[config.mk]
export PLATFORM = asap7
export DESIGN_NAME = noc_credit_tx
export DESIGN_NICKNAME = d
export VERILOG_FILES = /design/src/rtl/noc_credit_tx.sv
export SDC_FILE = /design/constraint.sdc
export NUM_CORES = 1
export LEC_CHECK = 0
export ABC_AREA = 1
export BUFFER_PORTS_ARGS = -buffer_cell BUFx4_ASAP7_75t_R
export CAP_MARGIN = 0
export CORE_UTILIZATION = 40
export CORNER = BC
export CTS_CLUSTER_DIAMETER = 30
export CTS_CLUSTER_SIZE = 8
export DETAILED_ROUTE_END_ITERATION = 16
export GPL_TIMING_DRIVEN = 0
export PLACE_DENSITY = 0.64
export SYNTH_ARGS = -nofsm -noshare
export SYNTH_HDL_FRONTEND = slang
export SYNTH_SLANG_ARGS = --single-unit
[constraint.sdc]
# times in ps, capacitances in fF
create_clock -name clk -period 218 [get_ports clk]
set_input_delay 0 -clock clk [delete_from_list [all_inputs] [get_ports clk]]
set_output_delay 0 -clock clk [all_outputs]
set_load 2 [all_outputs]
[src/rtl/noc_credit_tx.sv]
// Credit-based NoC flit transmitter: one-cycle launch register, downstream credit counter and a packet FSM.
// Optional macro TX_PKT_CNT_EN adds an 8-bit wrapping count of transmitted packet tails on pkt_count.
module noc_credit_tx #(
  parameter int DATA_WIDTH = 8,
  parameter int CREDITS    = 8
) (
  input  logic                  clk,
  input  logic                  rst,
  input  logic                  en,
  input  logic [DATA_WIDTH-1:0] src_data,
  input  logic                  src_valid,
  input  logic                  src_last,
  output logic                  src_ready,
  output logic [DATA_WIDTH-1:0] link_data,
  output logic                  link_write,
  output logic                  link_last,
  input  logic                  credit_return,
  output logic [3:0]            credits_avail,
  output logic                  in_packet,
  output logic                  credit_err
`ifdef TX_PKT_CNT_EN
  ,
  output logic [7:0]            pkt_count
`endif
);

  localparam logic [3:0] CREDIT_MAX = 4'(CREDITS);

  typedef enum logic {
    IDLE,
    ACTIVE
  } state_t;

  state_t     state;
  state_t     state_next;
  logic [3:0] credit_cnt;
  logic       xfer;

  // Gating with rst keeps the source from seeing a handshake that reset will discard.
  assign src_ready     = rst & en & (credit_cnt != 4'd0);
  assign xfer          = src_valid & src_ready;
  assign credits_avail = credit_cnt;
  assign in_packet     = (state == ACTIVE);

  always_ff @(posedge clk) begin
    if (!rst) state <= IDLE;
    else      state <= state_next;
  end

  always_comb begin
    state_next = state;
    case (state)
      IDLE:   if (xfer && !src_last) state_next = ACTIVE;
      ACTIVE: if (xfer && src_last)  state_next = IDLE;
    endcase
  end

  // A return arriving with a full counter means the downstream returned more than it was given.
  always_ff @(posedge clk) begin
    if (!rst) begin
      credit_cnt <= CREDIT_MAX;
      credit_err <= 1'b0;
    end else if (xfer && !credit_return) begin
      credit_cnt <= credit_cnt - 4'd1;
    end else if (!xfer && credit_return) begin
      if (credit_cnt == CREDIT_MAX) credit_err <= 1'b1;
      else                          credit_cnt <= credit_cnt + 4'd1;
    end
  end

  always_ff @(posedge clk) begin
    if (!rst) begin
      link_write <= 1'b0;
      link_data  <= '0;
      link_last  <= 1'b0;
    end else begin
      link_write <= xfer;
      if (xfer) begin
        link_data <= src_data;
        link_last <= src_last;
      end
    end
  end

`ifdef TX_PKT_CNT_EN
  always_ff @(posedge clk) begin
    if (!rst)                  pkt_count <= 8'd0;
    else if (xfer && src_last) pkt_count <= pkt_count + 8'd1;
  end
`endif

endmodule
; ---- After elaboration in Yosys (flattened, before gate mapping)
; Cells that the tools add are included.
[word_totals]
reg_bits = 16
input_bits = 14
elab_cells = 32
[op_classes]
add_sub_neg = 2
n_eq_ne = 2
n_mux = 6
bitwise_logic = 5
n_reduce_logical = 11
[op_table]
columns = operator, count
row1 = $mux 4, 3
row2 = $add 4x1->4 const B, 1
row3 = $eq 4x4->1 const B, 1
row4 = $logic_and 1x1->1, 4
row5 = $reduce_bool 4->1, 1
row6 = $sub 4x1->4 const B, 1
row7 = $and 1x1->1, 3
row8 = $logic_not 1->1, 3
row9 = $reduce_and 3->1, 1
row10 = $mux 1, 2
row11 = $ne 2x2->1 const B, 1
row12 = $not 1->1, 2
row13 = $pmux 1 s2, 1
row14 = $reduce_and 2->1, 1
row15 = $reduce_bool 2->1, 1

; ---- Depth between registers and ports, before layout
; Gate-level depths: netlist (run 1).
[depth]
word_depth = 7
depth_mapped = 8

; ---- Least setup slack after synthesis (run 1)
; OpenSTA, ideal clock, no wires.
[synth_timing]
kind = flip-flop to flip-flop
startpoint = register credit_cnt[0], in the netlist credits_avail[0]
endpoint = register credit_cnt[2], in the netlist credits_avail[2]
arrival_ps = 181.3
required_time_ps = 203.3
setup_slack_ps = 22.0
stages_incl_launch_ff = 9
path_buffers = 0
cell_sequence = DFFHQNx1 -> NAND2x2 -> OAI21x1 -> NOR3x2 -> FAx1 -> XNOR2x2 -> AND2x2 -> NOR2x1 -> AOI21x1
[synth_between]
elab_chain_cells = 7
elab_cells_between_ends = 15
classes_between = add/sub: 2 / eq/ne: 2 / mux: 3 / bitwise: 2 / reduce/logical: 6
[synth_rtl]
columns = element, line
row1 = start: declaration, 36  ; logic [3:0] credit_cnt;
row2 = start signal: assignment, 64  ; credit_cnt <= credit_cnt - 4'd1;
row3 = start signal: assignment, 67  ; else credit_cnt <= credit_cnt + 4'd1;
row4 = branches (longest 7 deep; another with $add 4x1->4), -
; Several ways; the timed one is not identified. The select of a mux whose other input is x is not followed.
; A chain may end at the register's enable or synchronous reset.

; ---- Worst setup path after layout (run 1)
; Ends and elaborated chain as after synthesis.

==> flow_metrics.py, run 1 <==
metrics = {
    "outcome": {
        "status": "finished clean",
    },
    "grt": {
        "grt_pass1_wl_um": 445,
        "gr-usage-all-layers": 0.0598,
        "grt-ovfl-total": 0,
        "grt_max_degree": 11,
        "first_global_vias": 1051,
    },
    "floorplanning": {
        "ios": 31,
        "row_count": 20,
        "die_area_um2": 59.1,
        "core_um2": 30.3,
        "fp.dieW_um": 7.69,
        "start_util": 0.426,
        "die_h_um": 7.69,
    },
    "critical_path": {
        "arrival_ps": 224,
        "r2r_end": "credits_avail[2]$_SDFFE_PN0P_",
        "crit_start": "credits_avail[0]$_SDFFE_PN0P_",
        "cp_max_fo": 4,
        "r2r-start": "credits_avail[0]$_SDFFE_PN0P_",
        "required_ps": 242,
        "critPathKind": "reg2reg",
        "reg2regPathDepth": 8,
        "endpoint_kind": "register",
        "reg2reg_slack_ps": 18,
        "cp-start-kind": "register",
    },
    "drt": {
        "wl_m3_um": 114,
        "wirelength_m2_um": 100,
        "first_iter_violations": 9,
        "num_vias": 992,
        "highest_layer": "M5",
        "viasPerCell": 5.04,
        "route.m4.wl_um": 18,
        "wl_per_cell_um": 1.27,
        "drc": 0,
        "drtAntennaViolNets": 0,
        "dr.pass1.iters": 2,
        "drt-total-wl_um": 250,
    },
    "pwr": {
        "power_leakage_nw": 12.2,
        "power.density_mw_per_mm2": 15500,
        "ir_drop_mv": 6.65,
    },
    "finish": {
        "nets": 174,
        "syn_to_final_growth_pct": 46.0,
        "final_cell_mix": "BUFx4, BUFx2, INVx1, OA21x2, DFFHQNx1",
        "final_common_cell": "BUFx4",
        "drive_gt1_frac": 0.573,
        "fill_cells": 161,
        "diodes": 0,
        "finalInstanceArea_um2": 18.9,
    },
    "clocking": {
        "cts_tree": "done",
        "numCtsBuffers": 3,
        "path_clk_slew_ps": 19,
        "cts_sinks": 16,
        "cts_setup_buffers": 0,
        "clock_path_buffers": 2,
        "ctsHtreeMaxLevel": 1,
        "clock_latency_ps": 32,
        "root_buffer": "BUFx2",
    },
    "logic_synthesis": {
        "syn_area_um2": 12.9,
        "netlist_instances": 103,
        "ys_ff_latch": 16,
        "syn-num-nets": 118,
        "yosysWarnings": 1,
        "synth-seq-area-share": 0.361,
        "post_synth.cell_area_avg_um2": 0.126,
        "ys_types": 21,
    },
    "timing": {
        "slew_headroom": 0.860,
        "maxSlewViolCount": 0,
        "rsz0062_at_grt": "no",
        "worst_pin_slew_ps": 44.7,
        "setup_violations": 0,
        "period_share": 0.919,
        "fin_tns_setup_ps": 0,
        "fmax_mhz": 4990,
        "skew_ps": 2.04,
        "hold_viol": 0,
        "period_minus_slack_ps": 200,
    },
    "hold_path": {
        "min_from": "src_valid",
        "hold_class": "in2reg",
        "min_path_cells": 5,
        "whs_endpoint": "credits_avail[3]$_SDFFE_PN1P_",
    },
    "run": {
        "maxCapViolations": 0,
    },
    "place": {
        "port_buffers": 29,
        "dpl-instance-area_um2": 17.1,
        "globalplace.congestion": 0.491,
        "dpl.hpwl_um": 193,
    },
}
[state kept, by name, summed over array words and instances, names as in the netlist]
name / flops
link_last: 1
credits_avail: 4
link_data: 8
in_packet: 1
link_write: 1
credit_err: 1
[cell usage after synthesis (all sizes together)]
library cell	n	share of area
AND2	5	0.038
AND3	2	0.014
AOI21	5	0.045
BUF	4	0.034
DFFHQN	16	0.36
FA	1	0.016
INV	24	0.083
NAND2	8	0.063
NAND3	2	0.025
NOR2	8	0.068
NOR3	2	0.035
OA21	17	0.13
OA211	1	0.0090
OAI21	7	0.063
XNOR2	1	0.012
[report_power, final]
group	total, mW	internal, mW	leakage [nW]	switching [mW]
combinational	0.111	0.0563	9.54	0.0552
sequential	0.129	0.123	2.57	0.00615
clock	0.0516	0.0188	0.130	0.0329
[metrics by stage]
| step | setup WS (ps) | cells | power, mW | util | hold WS [ps] |
|---|---|---|---|---|---|
| after detailed placement | 14.9 | 172 | 0.236 | 0.563 | 22.6 |
| after CTS | 16.5 | 197 | 0.294 | 0.623 | 4.94 |
| final | 17.8 | 197 | 0.292 | 0.623 | 5.46 |
| after global placement | 15.9 | 172 | 0.235 | 0.563 | 22.5 |
| after global routing | 7.97 | 197 | 0.302 | 0.623 | 4.54 |
| after floorplan | 22.0 | 103 | 0.207 | - | 5.57 |
[critical path: stages, from the launching register on]
cell,delay (ps)
DFFHQNx1,52
NAND2x2,11
OAI21x1,25
NOR3x2,20
FAx1,21
XNOR2x2,27
AND2x2,16
NOR2x1,9
AOI21x1,8
[cell families after synthesis]
kind of cell / count (synthesis) / share of synthesized area
xor+xnor: 1 / 0.0124
buf+inv: 28 / 0.117
fa+ha+maj: 1 / 0.0158
simple gates: 27 / 0.242
compound gates: 30 / 0.251
flops: 16 / 0.361
[metal layers]
layer / track usage / up-vias
M2: 0.124 / 498
M7: 0 / -
M3: 0.114 / 49
M6: 0 / 0
M4: 0.0290 / 22
M1: - / 423
M5: 0.0274 / 0
[worst max-delay path by stage]
| stage | endpoint | slack [ps] | cells after the start |
|---|---|---|---|
| global route | credits_avail[2]$_SDFFE_PN0P_ | 8 | 8 |
| global placement | credits_avail[2]$_SDFFE_PN0P_ | 16 | 8 |
| detailed placement | credits_avail[2]$_SDFFE_PN0P_ | 15 | 8 |
| floorplan | credits_avail[2]$_SDFFE_PN0P_ | 22 | 8 |
| finish | credits_avail[2]$_SDFFE_PN0P_ | 18 | 8 |
| CTS | credits_avail[2]$_SDFFE_PN0P_ | 16 | 8 |
[what timing repair did]
item                      CTS  global route
gates resized for setup     0             0
hold endpoints to repair   10             0
hold buffers               22             0
[layout make-up]
type	instances	area [um2]	area share
multi-input cells	59	6.75	0.358
flip-flops and latches	16	4.67	0.247
repair buffers	51	4.56	0.242
well taps	40	1.17	0.0618
inverters	24	1.08	0.0571
plain buffers	4	0.437	0.0232
clock buffers	3	0.219	0.0116
No activity file was read; power rests on OpenSTA's default activity.
==> run 2: changes to the inputs <==
- ABC_AREA: 1 -> default
==> run 2 against run 1 <==
Net effect:
- wire length shrank 2.4%
- clock-buffer cell count is the same
- synthesized cell count shrank 7.8%
- global-route usage shrank 0.46 points
- via count shrank 0.71%
- sequential cell count is the same
- combinational power shrank 43%
- total power shrank 19%
- setup slack lost 11 ps
- area after synthesis shrank 6.9%
- critical path depth shrank 1
- design area shrank 9.7%
==> flow_metrics.py, run 2 <==
metrics = {
    "finish": {
        "nets": 152,
        "regArea_um2": 4.68,
        "final_cell_mix": "BUFx4, INVx1, DFFHQNx1, OA211x2, OR3x1",
        "drive_gt1_frac": 0.526,
        "fill_cells": 170,
        "syn_to_final_growth_pct": 41.6,
        "diodes": 0,
        "multi_input_area_um2": 5.93,
        "largest-register": "link_data",
        "final_common_cell": "BUFx4",
        "largest_reg_flops": 8,
        "finalInstanceArea_um2": 17.1,
    },
    "clocking": {
        "cts_sinks": 16,
        "cts_tree": "done",
        "root_buffer": "BUFx2",
        "numCtsBuffers": 3,
        "clock_path_buffers": 2,
        "clock_latency_ps": 31,
        "path_clk_slew_ps": 19,
        "ctsHtreeMaxLevel": 1,
    },
    "logic_synthesis": {
        "syn_area_um2": 12.0,
        "synth-seq-area-share": 0.387,
        "yosysWarnings": 1,
        "ys_ff_latch": 16,
        "synthTopCellsByArea": "DFFHQNx1, OA211x2, INVx1",
        "yosysTopAreaCell": "DFFHQNx1",
        "netlist_instances": 95,
        "async_reset_ff_frac": 0,
        "post_synth.cell_area_avg_um2": 0.127,
        "ys_types": 30,
        "synth_top_area_share": 0.387,
        "syn-num-nets": 110,
        "synthFlopType": "DFFHQNx1",
        "synthTopCellsByCount": "INVx1, DFFHQNx1, OA211x2, OR3x1, AND3x1",
        "yosysMostFrequentCell": "INVx1",
    },
    "floorplanning": {
        "ios": 31,
        "start_util": 0.409,
        "row_count": 20,
        "core_um2": 29.5,
        "die_area_um2": 56.1,
        "die_h_um": 7.49,
        "fp.dieW_um": 7.49,
    },
    "drt": {
        "num_vias": 985,
        "drtAntennaViolNets": 0,
        "dr.pass1.iters": 4,
        "wl_per_cell_um": 1.39,
        "drt-total-wl_um": 244,
        "viasPerCell": 5.63,
        "first_iter_violations": 55,
        "drc": 0,
    },
    "pwr": {
        "power.density_mw_per_mm2": 13800,
        "ir_drop_mv": 5.89,
        "power_leakage_nw": 11.6,
    },
    "hold_path": {
        "hold_class": "in2reg",
    },
    "grt": {
        "gr-usage-all-layers": 0.0553,
        "first_global_vias": 961,
        "grt-ovfl-total": 0,
        "grt_max_degree": 11,
        "grt_pass1_wl_um": 409,
    },
    "place": {
        "dp_slack_ps": -3.42,
        "dpl-instance-area_um2": 16.2,
        "globalplace.congestion": 0.492,
        "dpl.hpwl_um": 188,
        "port_buffers": 29,
    },
    "timing": {
        "hold_viol": 0,
        "worst_pin_slew_ps": 40.8,
        "maxSlewViolCount": 0,
        "period_share": 0.967,
        "setup_ws_ps": 7.24,
        "slew_headroom": 0.873,
        "period_minus_slack_ps": 211,
        "skew_ps": 1.60,
        "fmax_mhz": 4740,
        "rsz0062_at_grt": "no",
        "setup_violations": 0,
    },
    "critical_path": {
        "critPathKind": "reg2reg",
        "critPathBufInv": 2,
        "required_ps": 244,
        "cp_max_fo": 5,
        "cp-start-kind": "register",
        "endpoint_kind": "register",
        "arrival_ps": 236,
        "crit_family": "simple AND/OR/NAND/NOR gates",
        "slowest_stage": "DFFHQNx2",
        "max_stage_delay_ps": 47,
        "crit_chain": "AND4x2 -> OR3x2 -> INVx3 -> FAx1 -> INVx1 -> AND4x2 -> OA31x2",
        "cpMostUsedCell": "AND4x2",
    },
    "outcome": {
        "status": "finished clean",
    },
    "run": {
        "maxCapViolations": 0,
    },
}
run 2: worst paths after layout:
path | from | slack (ps) | cells past startpoint | end
worst min register to register | credit_err$_SDFFE_PN0P_ | 46 | 2 | credit_err$_SDFFE_PN0P_
worst max register to register | credits_avail[2]$_SDFFE_PN0P_ | 7 | 7 | credits_avail[1]$_SDFFE_PN0P_
worst min-delay path | src_last | 2 | 4 | in_packet$_SDFF_PN0_
worst max-delay path | credits_avail[2]$_SDFFE_PN0P_ | 7 | 7 | credits_avail[1]$_SDFFE_PN0P_
run 2: worst min-delay path, cell delays in order:
cell and delay (ps):
BUFx4 14, OR3x1 12, AOI21x1 7, BUFx2 12
run 2: logic make-up (layout without fill, tap and decap cells):
kind of cell | after synthesis | in the layout | share of synthesized area
flops | 16 | 16 | 0.387
buf+inv | 27 | 67 | 0.120
compound gates | 21 | 21 | 0.213
fa+ha+maj | 1 | 1 | 0.0169
simple gates | 30 | 30 | 0.263
run 2: layout make-up:
class,count,share of cell area
tap,40,0.0684
buffer,4,0.0231
sequential,16,0.274
timing repair buffer,37,0.212
multi-input combinational,52,0.348
clock buffer,3,0.0128
inverter,23,0.0615
run 2: power by group:
| group | leakage, nW | total (mW) | internal, mW | switching (mW) |
|---|---|---|---|---|
| Combinational | 8.89 | 0.0635 | 0.0355 | 0.0280 |
| Clock | 0.130 | 0.0508 | 0.0188 | 0.0320 |
| Sequential | 2.62 | 0.121 | 0.118 | 0.00275 |
| Total | 11.6 | 0.235 | 0.173 | 0.0627 |
run 2: metrics by stage:
stage | hold slack (ps) | power [mW] | utilization | setup TNS [ps] | instances
after floorplan | 8.43 | 0.162 | - | 0 | 95
after global placement | 18.5 | 0.185 | 0.549 | -2.56 | 164
after detailed placement | 18.8 | 0.185 | 0.549 | -3.42 | 164
after CTS | 0.972 | 0.236 | 0.567 | 0 | 171
after global routing | 1.33 | 0.243 | 0.579 | 0 | 175
final | 2.10 | 0.235 | 0.579 | 0 | 175
run 2: per-layer routing:
metal | vias up | wire length, um | track usage
M5 | 0 | 11 | 0.0185
M6 | 0 | 0 | 0
M4 | 19 | 17 | 0.0268
M7 | - | 0 | 0
M3 | 48 | 113 | 0.101
M1 | 400 | - | -
M2 | 518 | 103 | 0.126
run 2: what timing repair did:
item                                    4_1_cts  5_1_grt
gates resized for setup                       0        1
endpoints found under the setup margin        1        2
hold buffers                                  3        0
setup buffers                                 1        4
endpoints found under the hold margin         6        0
